===== config.mk =====
export PLATFORM = ihp-sg13g2
export DESIGN_NAME = bayer_mosaic_reader
export DESIGN_NICKNAME = d
export VERILOG_FILES = /design/src/rtl/bayer_mosaic_reader_pkg.sv /design/src/rtl/bayer_mosaic_reader_pix_fifo2.sv /design/src/rtl/bayer_mosaic_reader.sv
export SDC_FILE = /design/constraint.sdc
export NUM_CORES = 1
export LEC_CHECK = 0
export ABC_AREA = 1
export ABC_CLOCK_PERIOD_IN_PS = 1900
export BUFFER_PORTS_ARGS = -buffer_cell sg13g2_buf_2
export CAP_MARGIN = 25
export CELL_PAD_IN_SITES_DETAIL_PLACEMENT = 1
export CELL_PAD_IN_SITES_GLOBAL_PLACEMENT = 2
export CORE_UTILIZATION = 25
export DETAILED_ROUTE_END_ITERATION = 7
export GPL_ROUTABILITY_DRIVEN = 1
export PLACE_DENSITY = 0.67
export SLEW_MARGIN = 15
export SYNTH_ARGS = -nofsm -noshare
export SYNTH_HDL_FRONTEND = slang
export SYNTH_SLANG_ARGS = --single-unit

===== constraint.sdc =====
create_clock -name clk -period 1.9 [get_ports clk]
set_input_delay 0.095 -clock clk [delete_from_list [all_inputs] [get_ports clk]]
set_output_delay 0.095 -clock clk [all_outputs]
set_load 0.05 [all_outputs]

===== src/rtl/bayer_mosaic_reader_pkg.sv =====
// Shared definitions for the Bayer mosaic reader and the matching demosaic side:
// frame geometry, FSM states and the GRBG colour-select function.
package bayer_mosaic_reader_pkg;

    localparam int IMG_LOG2 = 7;
    localparam int ADDR_W   = 2 * IMG_LOG2;

    typedef enum logic [1:0] {
        ST_IDLE,
        ST_READ,
        ST_DRAIN,
        ST_DONE
    } state_e;

    typedef enum logic [1:0] {
        COL_R,
        COL_G,
        COL_B
    } col_sel_e;

    // GRBG tile: even rows G R G R ..., odd rows B G B G ...
    function automatic col_sel_e grbg_sel(input logic row0, input logic col0);
        col_sel_e sel;
        case ({row0, col0})
            2'b01:   sel = COL_R;
            2'b10:   sel = COL_B;
            default: sel = COL_G;
        endcase
        return sel;
    endfunction

endpackage


===== src/rtl/bayer_mosaic_reader_pix_fifo2.sv =====
// Two-entry FIFO carrying a pixel plus its end-of-frame flag.
// Push while full is accepted only when a pop frees the head slot in the same cycle.
module pix_fifo2 #(
    parameter int W = 9
) (
    input  logic         clk,
    input  logic         reset,
    input  logic         push,
    input  logic [W-1:0] push_data,
    input  logic         pop,
    output logic [W-1:0] head_data,
    output logic [1:0]   count,
    output logic         not_empty
);

    logic [W-1:0] mem_q [2];
    logic [W-1:0] mem_d [2];
    logic         wr_ptr_q, wr_ptr_d;
    logic         rd_ptr_q, rd_ptr_d;
    logic [1:0]   count_q, count_d;
    logic         push_ok, pop_ok;

    always_comb begin
        pop_ok   = pop && (count_q != 2'd0);
        push_ok  = push && ((count_q != 2'd2) || pop_ok);
        mem_d    = mem_q;
        wr_ptr_d = wr_ptr_q;
        rd_ptr_d = rd_ptr_q;
        count_d  = count_q;
        if (push_ok) begin
            mem_d[wr_ptr_q] = push_data;
            wr_ptr_d        = ~wr_ptr_q;
        end
        if (pop_ok) begin
            rd_ptr_d = ~rd_ptr_q;
        end
        if (push_ok && !pop_ok) begin
            count_d = count_q + 2'd1;
        end else if (!push_ok && pop_ok) begin
            count_d = count_q - 2'd1;
        end
    end

    always_ff @(posedge clk or posedge reset) begin
        if (reset) begin
            mem_q[0] <= '0;
            mem_q[1] <= '0;
            wr_ptr_q <= 1'b0;
            rd_ptr_q <= 1'b0;
            count_q  <= 2'd0;
        end else begin
            mem_q    <= mem_d;
            wr_ptr_q <= wr_ptr_d;
            rd_ptr_q <= rd_ptr_d;
            count_q  <= count_d;
        end
    end

    assign head_data = mem_q[rd_ptr_q];
    assign count     = count_q;
    assign not_empty = (count_q != 2'd0);

endmodule


===== src/rtl/bayer_mosaic_reader.sv =====
// Streams one frame from separate R/G/B planes as a GRBG mosaic in raster order,
// with a 2-deep output buffer so the sink can stall without losing pixels.
module bayer_mosaic_reader #(
    parameter int IMG_LOG2 = bayer_mosaic_reader_pkg::IMG_LOG2,
    parameter int DW       = 8
) (
    input  logic                  clk,
    input  logic                  reset,
    input  logic                  start,
    output logic [2*IMG_LOG2-1:0] addr_r,
    output logic [2*IMG_LOG2-1:0] addr_g,
    output logic [2*IMG_LOG2-1:0] addr_b,
    input  logic [DW-1:0]         rdata_r,
    input  logic [DW-1:0]         rdata_g,
    input  logic [DW-1:0]         rdata_b,
    output logic                  out_valid,
    output logic [DW-1:0]         out_data,
    output logic                  out_last,
    input  logic                  out_ready,
    output logic                  busy,
    output logic                  done
);
    import bayer_mosaic_reader_pkg::*;

    localparam int AW = 2 * IMG_LOG2;
    localparam logic [AW-1:0] CNT_MAX = '1;

    state_e        state_q, state_d;
    logic [AW-1:0] cnt_q, cnt_d;
    logic          busy_q, busy_d;
    logic          done_q, done_d;

    logic          push, pop;
    logic [DW-1:0] pix;
    logic [DW:0]   push_data, head_data;
    logic [1:0]    fifo_count;
    logic          fifo_ne;

    always_comb begin
        case (grbg_sel(cnt_q[IMG_LOG2], cnt_q[0]))
            COL_R:   pix = rdata_r;
            COL_B:   pix = rdata_b;
            default: pix = rdata_g;
        endcase
    end

    assign push_data = {(cnt_q == CNT_MAX), pix};
    assign pop       = fifo_ne && out_ready;

    always_comb begin
        state_d = state_q;
        cnt_d   = cnt_q;
        push    = 1'b0;
        case (state_q)
            ST_IDLE: begin
                if (start) begin
                    state_d = ST_READ;
                    cnt_d   = '0;
                end
            end
            ST_READ: begin
                if ((fifo_count < 2'd2) || pop) begin
                    push = 1'b1;
                    // Counter parks on the last pixel so addresses hold through DRAIN/DONE.
                    if (cnt_q == CNT_MAX) begin
                        state_d = ST_DRAIN;
                    end else begin
                        cnt_d = cnt_q + 1'b1;
                    end
                end
            end
            ST_DRAIN: begin
                if (pop && head_data[DW]) begin
                    state_d = ST_DONE;
                end
            end
            default: state_d = ST_IDLE;
        endcase
        busy_d = (state_d == ST_READ) || (state_d == ST_DRAIN);
        done_d = (state_d == ST_DONE);
    end

    always_ff @(posedge clk or posedge reset) begin
        if (reset) begin
            state_q <= ST_IDLE;
            cnt_q   <= '0;
            busy_q  <= 1'b0;
            done_q  <= 1'b0;
        end else begin
            state_q <= state_d;
            cnt_q   <= cnt_d;
            busy_q  <= busy_d;
            done_q  <= done_d;
        end
    end

    pix_fifo2 #(.W(DW + 1)) u_fifo (
        .clk       (clk),
        .reset     (reset),
        .push      (push),
        .push_data (push_data),
        .pop       (pop),
        .head_data (head_data),
        .count     (fifo_count),
        .not_empty (fifo_ne)
    );

    assign addr_r    = cnt_q;
    assign addr_g    = cnt_q;
    assign addr_b    = cnt_q;
    assign out_valid = fifo_ne;
    assign out_data  = head_data[DW-1:0];
    assign out_last  = head_data[DW];
    assign busy      = busy_q;
    assign done      = done_q;

endmodule


==> results of run 1 <==
==> worst reg2reg max path, stage by stage, from the launching register on <==
cell and delay, ps:
dfrbpq_2 220, nand2_2 80, nor3_2 150, nand4_1 170
nor3_2 180, nand3_1 150, nor2_2 100, nand3_1 140
nand2_2 100, nand2_2 110, buf_1 140, nand2_1 50
nand2_1 40
==> Yosys cell counts <==
master	count	area [um2]
nor2b_1	3	27.22
nand4_1	2	21.77
and3_1	1	12.70
nor2_2	1	10.89
buf_4	1	14.52
buf_1	36	261.3
inv_1	38	206.8
nand2_1	54	391.9
nor2_1	23	166.9
buf_2	1	9.072
o21ai_1	26	235.9
nand3_1	19	172.4
xor2_1	1	14.52
or2_1	1	9.072
dfrbpq_1	40	1960
a21oi_1	2	18.14
nand3b_1	1	12.70
nand2b_1	1	9.072
nor3_1	13	117.9
mux2_1	9	163.3
a22oi_1	9	97.64
nor3_2	2	32.66
xnor2_1	2	29.03
nand2_2	3	32.66
==> power groups by stage <==
stage          Sequential [mW]  Combinational, mW  Clock [mW]
2_1_floorplan             1.60              0.717           0
3_3_place_gp              1.55               1.06           0
3_5_place_dp              1.55               1.06           0
4_1_cts                   1.54               1.07       0.383
5_1_grt                   1.56               1.14       0.416
6_report                  1.54               1.05       0.364
==> routing by layer <==
metal	wire length [um]	part of all wire
Metal2	5167	0.53
Metal3	4509	0.46
Metal4	39	0.0040
Metal5	2	0.00021
==> worst paths after layout <==
check	startpoint	to	slack, ps	cells after the start
setup / recovery	addr_b[1]$_DFFE_PP0P_	addr_b[7]$_DFFE_PP0P_	160	12
hold / removal	reset	u_fifo.mem_q[9]$_DFFE_PP0P_	120	2
setup reg to reg	addr_b[1]$_DFFE_PP0P_	addr_b[7]$_DFFE_PP0P_	160	12
hold reg to reg	u_fifo.wr_ptr_q$_DFFE_PP0P_	u_fifo.wr_ptr_q$_DFFE_PP0P_	290	1
max in group asynchronous	reset	addr_b[4]$_DFFE_PP0P_	1200	4
min in group clk	out_ready	u_fifo.count[1]$_DFFE_PP0P_	140	4
==> sequential cells by signal, summed over array words and instances, names as in the netlist <==
name             flops
addr_b              14
busy                 1
done                 1
state_q              2
u_fifo.count         2
u_fifo.mem_q        18
u_fifo.rd_ptr_q      1
u_fifo.wr_ptr_q      1
==> kinds of logic after synthesis <==
group / count (synthesis) / synth area share
AO/OA/AOI/OAI: 37 / 0.08731
XOR/XNOR: 3 / 0.01081
buffers and inverters: 76 / 0.1221
flip-flops: 40 / 0.4865
multiplexers: 9 / 0.04054
AND/OR/NAND/NOR: 124 / 0.2527
==> repair_timing <==
action / CTS / global route
setup endpoints to repair: 0 / 15
setup buffers: 0 / 11
resized for setup: 0 / 1
==> cell type report <==
cell class / instances / share of cell area
clock buffer: 9 / 0.02670
inverter: 38 / 0.04227
multi-input combinational: 173 / 0.3222
sequential: 40 / 0.4008
timing repair buffer: 120 / 0.2080
==> through the flow <==
step                      utilization  hold WS [ps]
after global routing           0.3108         117.9
final                          0.3108         119.3
after detailed placement       0.2973         278.9
after global placement         0.2973         281.2
after CTS                      0.3056         115.8
after floorplan                     -         250.9
==> results, run 1 <==
- The run finished with clean final reports.
- The internal cell power is 1.958 mW.
- The cell count after synthesis is 289.
- The path type of the worst setup path is flip-flop to flip-flop.
- The count of buffers from port buffering is a little over 80.
- The number of hold buffers added after CTS was 0.
- The cell occurring most often along the worst timing path is nand2_2.
- The worst setup slack before clock tree synthesis is ~18 ps.
- The TritonCTS buffer count is 9.
- The standard cell with the maximum stage delay on the critical path is dfrbpq_2.
- Counting along the longest clock path gives a buffer depth of 2.
- The first-pass detailed-route iteration total is 4.
- Headroom to the max-slew limit came out at 0.8886.
- The detailed-route wire length is 9719 um.
- The horizontal die dimension is 161.9 um.
- The class of the tightest hold or removal check is primary input to async pin.
- The maximum net fanout on the critical path is 6.
- Of the total power, the clock network draws 0.123.
- From synthesis to final layout, the design area changed by 21.49%.
- The proportion of total power due to net switching is 0.3365.
- The signal on the critical path passes through nand2_2 > nor3_2 > nand4_1 > nor3_2 > nand3_1 > nor2_2 > nand3_1 > nand2_2 > nand2_2 > buf_1 > nand2_1 > nand2_1.
- In the global route stage, Metal3 resource usage came out at 0.08627.
- Clock-pin slew was measured on the worst setup and hold paths at 40 ps.
- On the critical path the largest part of the delay comes from simple AND/OR/NAND/NOR gates.
- The library cell used most frequently in the layout, excluding fill and tap cells, is buf_2.
- The worst-case clock skew is approximately 6.6 ps.
- The synthesized net count is ~320.
- The leakage power figure is 663.9 nW.
- Dividing the detail-routed wire length by the instance count gives approximately 26 um.
- The number of distinct library cells after synthesis is 24.
- In this run the most used layer during global routing was Metal2.
- The count of nets left with antenna violations once routing finished came out at 0.
- The slew at the pin closest to its max-slew limit is 279.3 ps.
- For this run, the number of Yosys warnings is 1.
- The mean instance size in the synthesized netlist is 13.94 um2.
- The CTS H-tree depth is 3.
- The combinational share of power is 0.356.
- The final total power is 2.953 mW.
- Summing all placed instances gives a cell area of 4681 um2.
- The timing-limited maximum frequency is 573.2 MHz.
- The initial antenna violation count was 0.
- The net switching power is 993.5 uW.
- The worst-case IR drop observed on VDD is roughly 7000 uV.
- The startpoint type of the worst setup path is a flip-flop.
- The total standard cell area after synthesis is slightly above 4000 um2.
- The final worst-path cycle share is 0.9181.
- The number of sinks driven by the clock tree is 40.
- The number of non-filler instances in the completed layout is 380.
- The pin count of the biggest net entering global routing is 9.
- The count of buffer and inverter cells on the critical path is 1.
- Detailed placement ended at an HPWL of just under 8000 um.
- The mean number of vias per cell is between 5 and 6.
- The global-route wire length before repair is about 15000 um.
- The total negative setup slack is 0 ps.
- STA puts the critical path data arrival time at 1860 ps.
- The total via count in the routed design is approximately 2k.
- The area used by sequential logic in the layout is about 2000 um2.
- The starting density of the core is 0.2558.
- The layout cell share with drive strength beyond 1 is 0.2553.
- At the later pin of the worst-skew pair, clock insertion delay measures 230 ps.
- The least setup slack across all paths after layout is 155.5 ps.
- For this run, the register share of the synthesized area comes to 0.4865.
- After global routing the overflow that remains totals 0.
- The count of pins on the block boundary is 82.
- The final number of hold-violating endpoints is 0.
- The vertical extent of the die is 161.9 um.
- The total global routing track utilization is 0.05077.
- After floorplanning, the core was divided into 33 placement rows.
- For this run, design rule violations remaining after detail routing come to 0.
- The final critical delay including setup and external delays is approximately 1700 ps.
- The number of nets in the layout is 410.
- The core box area is between 15000 and 20000 um2.
- The power per unit of standard cell area is 603.4 nW/um2.
- The number of max-fanout violations in the final report is 0.
- The synthesized flop and latch total is 40.
- The number of setup violations in the final report is 0.
- The max-slew violation count is 0.
- The endpoint required time on the critical path is approximately 2000 ps.
- In the layout the commonest cells are 81 x buf_2, 54 x nand2_1, 39 x dfrbpq_1, 39 x buf_1, 38 x inv_1.
- TritonCTS built the clock tree.
- The Metal4 capacity usage during global routing is 0.
- The finished cells cover 4893 um2.
- The number of tap cells inserted is 0.
- The number of DRC markers in iteration 0 is 72.
- The routing usage on Metal2 is 0.1204.
- Clock tree synthesis selected as its root buffer the cell buf_4.
- The multi-input combinational cells in the finished layout cover a total of approximately 1600 um2.
- The largest single stage delay on the critical path is 220 ps.
- The number of global-route vias before repair is 2257.
- The max-capacitance violation count is 0.
- The share of total power dissipated in sequential elements is 0.521.
- The count of filler cells inserted in the layout is 1199.
- The placed cell count is 360.
- 0 antenna diodes ended up in the layout.
- The worst setup path is captured at a flip-flop.
- The routability-driven placement congestion ratio is 0.4922.
- The die area is between 20000 and 30000 um2.
Power figures use the tool's default switching activity.
==> inputs of run 2 (changes only) <==
- BUFFER_PORTS_ARGS: -buffer_cell sg13g2_buf_2 -> -buffer_cell sg13g2_buf_4
- CTS_BUF_LIST: unset -> sg13g2_buf_2
==> results, run 2 (synthesis gave the netlist of run 1 again) <==
- The run finished with clean final reports.
- Of the total power, combinational logic draws 0.393.
- The total global routing overflow is 0.
- The final worst-path cycle share is 0.9138.
- The number of global-route vias before repair is 2273.
- In this run the worst setup path begins at addr_b[1]$_DFFE_PP0P_.
- The core box area is 15750 um2.
- Of the total power, the share spent switching nets is 0.3351.
- The slew at the pin closest to its max-slew limit is 259.5 ps.
- The max-capacitance violation count is 0.
- The library cells used most frequently in the layout, excluding fill and tap cells, are 82 x buf_4, 54 x nand2_1, 39 x dfrbpq_1.
- The horizontal die dimension is 161.9 um.
- In the routed layout, each cell is associated on average with a via count of ~5.3.
- The pin count of the biggest net entering global routing is 9.
- The path type of the worst setup path is flip-flop to flip-flop.
- The worst setup path is launched from a flip-flop.
- The antenna diode instance count is 0.
- The register bank with the most flops is u_fifo.mem_q.
- From bottom edge to top edge, the die measures 161.9 um.
- The CTS H-tree depth is 3.
- The area growth from synthesis to layout is 30.32%.
- The pre-antenna-repair detailed-routing pass consisted of 4 iterations.
- The global-route Metal3 utilization is 0.08640.
- The routing usage on Metal2 is 0.1175.
- The number of DRC markers in iteration 0 is 80.
- The number of max-fanout violations in the final report is 0.
- The clock-pin transition on the worst setup and hold timing paths is 60 ps.
- The internal reg-to-reg setup slack is approximately 160 ps.
- The Metal4 capacity usage during global routing is 0.
- The CTS tree is done.
- The count of pins on the block boundary is 82.
- The max-slew violation count is 0.
- Data on the critical path arrives at its endpoint at 1880 ps.
- The count of buffers from port buffering is 81.
- The total negative setup slack is 0 ps.
- The number of buffers on the longest clock path is 2.
- The initial antenna violation count is 0.
- Of the cells placed in the final design, the portion with a size suffix greater than 1 is 0.2620.
- The number of sinks driven by the clock tree is 40.
- For this floorplan the total number of well-tap instances is 0.
- The total via count in the routed design is 1987.
- The internal portion of the total power is 1.982 mW.
- At the end of the flow the core is filled with cells to 0.3333.
- In the global route stage, overall resource usage came out at 0.05017.
- The worst-case clock skew is 16.19 ps.
- The layer flagged by global routing as most heavily used is Metal2.
- Of the total power, the clock network draws 0.094.
- After detailed routing, the average wire length per cell comes to 24.67 um.
- The power per unit of standard cell area is 568.2 nW/um2.
- STA classifies the critical path endpoint as a flip-flop.
- The count of filler cells inserted in the layout is roughly 1.2k.
- The end of the worst register-to-register path is addr_b[6]$_DFFE_PP0P_.
- The floorplan has 33 rows.
- The worst register-to-register path has a depth of 12.
- The peak supply drop is 7144 uV.
- The remaining design rule violation count is 0.
- The net switching power is about 1000 uW.
- The maximum net fanout on the critical path is 8.
- In the final design database the tool counted around 400 nets.
- Summing all flip-flop and latch instances after layout gives 1961 um2.
- The final HPWL from detailed placement is 7606 um.
- The starting density of the core is 0.2558.
- At the worst endpoint, the required time is 2050 ps.
- The worst flop-to-flop path startpoint is addr_b[1]$_DFFE_PP0P_.
- The analysis attributes to cell leakage a power of 656.5 nW.
- Wires add up to roughly 9200 um.
- The timing-limited maximum frequency is 576.0 MHz.
- The die area is 26220 um2.
- The routability-driven placement congestion ratio is ~0.50.
- The final number of hold-violating endpoints is 0.
- Summing all multi-input logic gate instances after layout gives 1577 um2.
- The proportion of power drawn by flip-flops and latches is 0.514.
- The TritonCTS buffer count is 9.
- The register with the most flip-flops in the layout has 18 of them.
- The first global-routing pass estimated 14900 um of wire.
- The number of setup violations in the final report is 0.
- The critical path endpoint is addr_b[6]$_DFFE_PP0P_.
- The max-slew headroom at the worst pin is 0.8965.
- The most common library cell in the layout ignoring fill and taps is buf_4.
- The final critical delay including setup and external delays is 1736 ps.
- In this run the worst hold path is classified as primary input to flip-flop.
- The cell at the root of the clock tree is buf_2.
- At the later pin of the worst-skew pair, clock insertion delay measures between 200 and 300 ps.
- The number of routed nets with antenna violations is 0.
[run 2: power groups by stage]
stage	Combinational, mW	Sequential [mW]	Clock [mW]
2_1_floorplan	0.717	1.60	0
3_3_place_gp	1.18	1.55	0
3_5_place_dp	1.19	1.56	0
4_1_cts	1.20	1.53	0.293
5_1_grt	1.27	1.55	0.333
6_report	1.17	1.53	0.280
[run 2: how the worst min path moves through the flow]
stage,from,slack [ps],cells after the start,to
CTS,out_ready,90,3,u_fifo.rd_ptr_q$_DFFE_PP0P_
detailed placement,u_fifo.wr_ptr_q$_DFFE_PP0P_,280,1,u_fifo.wr_ptr_q$_DFFE_PP0P_
finish,out_ready,90,3,u_fifo.rd_ptr_q$_DFFE_PP0P_
global placement,u_fifo.wr_ptr_q$_DFFE_PP0P_,280,1,u_fifo.wr_ptr_q$_DFFE_PP0P_
floorplan,out_ready,250,2,u_fifo.rd_ptr_q$_DFFE_PP0P_
global route,out_ready,70,3,u_fifo.rd_ptr_q$_DFFE_PP0P_
[run 2: worst max-delay path, cell delays in order (launching register included)]
cell and delay, ps:
dfrbpq_1 200, nand2_2 70, nor3_2 150, nand4_1 190, nor3_2 180, nand3_1 180
nor2_2 110, nand3_1 130, nand2_2 90, nand2_2 100, buf_4 130, nand2_1 50
nand2_1 40
[run 2: cell type report]
class                   instances  area share
clock buffers                   9     0.01555
inverters                      38     0.03941
multi-input cells             173      0.3004
flip-flops and latches         40      0.3737
repair buffers                114      0.2710
[run 2: per-stage QoR]
stage | cell area, um2 | total power [mW] | setup slack (ps) | hold WS (ps) | cells
CTS | 5191 | 3.023 | 26.56 | 89.22 | 367
detailed placement | 5109 | 2.747 | 63.90 | 283.4 | 358
global route | 5249 | 3.152 | -4.413 | 68.79 | 374
floorplan | 4028 | 2.317 | 173.7 | 250.9 | 289
finish | 5249 | 2.982 | 163.8 | 93.09 | 374
global placement | 5109 | 2.734 | 161.0 | 280.6 | 358
[run 2: per-layer routing]
layer,wire length [um],part of all wire,vias up
Metal5,0,0,-
Metal4,5,0.00054,0
Metal3,4392,0.48,4
Metal2,4830,0.52,881
Metal1,-,-,1102
[run 2: what timing repair did]
| item | CTS | global route |
|---|---|---|
| gates resized for setup | 0 | 2 |
| hold buffers | 0 | 0 |
| setup buffers | 0 | 7 |
| setup endpoints to repair | 0 | 15 |
==> inputs of run 3 (changes only) <==
- ABC_CLOCK_PERIOD_IN_PS: 1900 -> 1600
- clock period: 1.9 -> 1.6 ns (I/O delays scaled with it)
==> results, run 3 (synthesis gave the netlist of run 1 again) <==
- The final total power is 3.652 mW.
- The placed instance area is 5184 um2.
- The worst-case clock skew is 8.700 ps.
- The number of flip-flops under the largest register name is 18.
- After detailed routing, the average wire length per cell comes to 24.56 um.
- Power spread over the standard cell area amounts to 673.5 nW/um2.
- The die covers 26220 um2.
- The area used by sequential logic in the layout is 1967 um2.
- The number of sinks driven by the clock tree is 40.
- The critical path contains buffers and inverters numbering 2 combined.
- The clock latency reported for the late side of the worst-skew pair is 260 ps.
- The starting density of the core is 0.2558.
- The number of cells on the critical path is 13.
- Subtracting the final worst setup slack from the clock period gives 1474 ps.
- The endpoint arrival time on the critical path is between 1500 and 2000 ps.
- The critical path goes through nand2_2 > nor3_2 > nand4_1 > buf_2 > nor3_2 > nand3_1 > nor2_2 > nand3_1 > nand2_2 > nand2_2 > buf_1 > nand2_1 > nand2_1.
- The pin count of the biggest net entering global routing is 9.
- For this run, design rule violations remaining after detail routing come to 0.
- The total via count in the routed design is 2077.
- The count of buffers from port buffering is 81.
- Summed over all layers, the global routing overflow is 0.
- At the end of the flow, the number of nets in the layout was 414.
- Among cell families on the critical path, the largest total delay comes from simple AND/OR/NAND/NOR gates.
- The clock-pin transition on the worst setup and hold timing paths is approximately 70 ps.
- STA classifies the critical path endpoint as a flip-flop.
- The cell occurring most often along the worst timing path is nand2_2.
- The core box area is roughly 16000 um2.
- The endpoint required time on the critical path is 1750 ps.
- Setup violations remaining at the end of the flow were counted as 0.
- Leaving out fill and tap cells, the most frequent cell in the layout is buf_4.
- The startpoint type of the worst setup path is a flip-flop.
- Across the run, the number of max-cap violations was 0.
- The HPWL after detailed placement is 7794 um.
- The longest clock path from root to sink contains 2 buffers.
- The CTS H-tree depth is 3.
- The largest single stage delay on the critical path is 210 ps.
- In this run the tightest slew margin relative to its limit is 0.8697.
- The internal reg-to-reg setup slack is approximately 130 ps.
- During tapcell insertion the tool placed 0 well taps.
- The number of routed nets with antenna violations is 0.
- The class of the tightest hold or removal check is primary input to flip-flop.
- The horizontal die dimension is 161.9 um.
- The analysis attributes to cell leakage a power of 645.4 nW.
- The TritonCTS buffer count is 9.
- Setup repair after global routing could not meet its margin everywhere.
- The multi-input combinational cell area is 1591 um2.
- Leaving out fill and tap cells, the most frequent cells in the layout are 82 x buf_4, 52 x nand2_1, 38 x inv_1.
- For the pin with the worst max-slew slack, the measured transition is approximately 330 ps.
- The number of cells on the worst reg-to-reg path is 13.
- The number of global-route vias before repair is 2286.
- In this run the core area contains 33 standard-cell rows.
- With fillers left out, the area of the finished cells amounts to 5423 um2.
- Timing would allow up to 678.4 MHz.
- The most critical setup path has its endpoint at addr_b[2]$_DFFE_PP0P_.
- The antenna diode instance count is 0.
- The total global routing track utilization is 0.05104.
- The initial antenna violation count was 0.
- The most critical setup path has its startpoint at addr_b[1]$_DFFE_PP0P_.
- TritonCTS built the clock tree.
- The maximum net fanout on the critical path is 4.
- Before antenna repair, the detailed router went through 4 iterations.
- The count of pins on the block boundary is 82.
- The die is 161.9 um tall.
- The detailed-route wire length is 9578 um.
- The run finished with clean final reports.
- The worst flop-to-flop path startpoint is addr_b[1]$_DFFE_PP0P_.
- The max-slew violation count is 0.
- The path type of the worst setup path is flip-flop to flip-flop.
- The number of max-fanout violations in the final report is 0.
- The peak supply drop is 6812 uV.
- From synthesis to final layout, the design area changed by 34.64%.
- In this run the critical register-to-register path is captured at addr_b[2]$_DFFE_PP0P_.
- The first global-routing pass estimated 15060 um of wire.
- The final number of hold-violating endpoints is 0.
- The filler cells instantiated in the layout total 1160.
- For this design, the CTS-stage hold fixing added 0 buffers.
- The routability-driven placement congestion ratio is 0.5127.
- Of the available clock period, the critical path in the final layout requires 0.9213.
- The cell at the root of the clock tree is buf_2.
- The mean number of vias per cell is 5.326.
- The standard cell with the maximum stage delay on the critical path is dfrbpq_2.
- Of the cells placed in the final design, the portion with a size suffix greater than 1 is 0.3000.
- The first routing iteration left 61 violations.
- More flip-flops sit in one register than any other, and that register is u_fifo.mem_q.
==> run 3: cell count changes in the layout (fill, tap and decap cells not counted), sizes merged <==
| cell | before | now |
|---|---|---|
| buf | 123 | 139 |
==> run 3: how the worst min path moves through the flow <==
stage | startpoint | endpoint | slack (ps) | cells after the start
floorplan | out_ready | u_fifo.rd_ptr_q$_DFFE_PP0P_ | 240 | 2
global placement | u_fifo.wr_ptr_q$_DFFE_PP0P_ | u_fifo.wr_ptr_q$_DFFE_PP0P_ | 280 | 1
detailed placement | u_fifo.wr_ptr_q$_DFFE_PP0P_ | u_fifo.wr_ptr_q$_DFFE_PP0P_ | 280 | 1
CTS | out_ready | u_fifo.count[1]$_DFFE_PP0P_ | 70 | 4
global route | out_ready | u_fifo.count[1]$_DFFE_PP0P_ | 50 | 4
finish | out_ready | u_fifo.rd_ptr_q$_DFFE_PP0P_ | 70 | 3
==> run 3: worst register-to-register path, stage delays in order (launching register included) <==
cell,delay (ps)
dfrbpq_2,210
nand2_2,70
nor3_2,90
nand4_1,100
buf_2,110
nor3_2,80
nand3_1,120
nor2_2,100
nand3_1,130
nand2_2,80
nand2_2,90
buf_1,90
nand2_1,40
nand2_1,60
==> run 3: repair_timing <==
| action | 4_1_cts | 5_1_grt |
|---|---|---|
| resized for setup | 0 | 7 |
| setup buffers | 0 | 10 |
| endpoints found under the setup margin | 0 | 16 |
==> run 3: layout make-up <==
cell class | instances | share of cell area
Sequential cell | 40 | 0.3627
Multi-Input combinational cell | 173 | 0.2934
Timing Repair Buffer | 124 | 0.2807
Inverter | 38 | 0.03814
Clock buffer | 15 | 0.02509
==> run 3: per-layer routing <==
layer	routed length, um	global-route usage
Metal2	5027	0.1220
Metal3	4513	0.08600
Metal4	37	0
Metal5	0	0
==> run 3: per-stage QoR <==
step	setup slack [ps]	hold WS (ps)	cells	utilization	TNS, ps
after CTS	11.51	65.65	380	0.3378	0
final	125.9	74.00	390	0.3444	0
after global routing	-5.638	51.39	390	0.3444	-10.87
after global placement	129.9	275.9	365	0.3292	0
after floorplan	-6.792	235.9	289	-	-64.03
after detailed placement	35.77	279.0	365	0.3292	0
==> run 3: power breakdown <==
part           switching, mW  total, mW  internal (mW)
Combinational          0.865       1.41          0.542
Sequential             0.107       1.83           1.72
Clock                  0.238      0.420          0.182
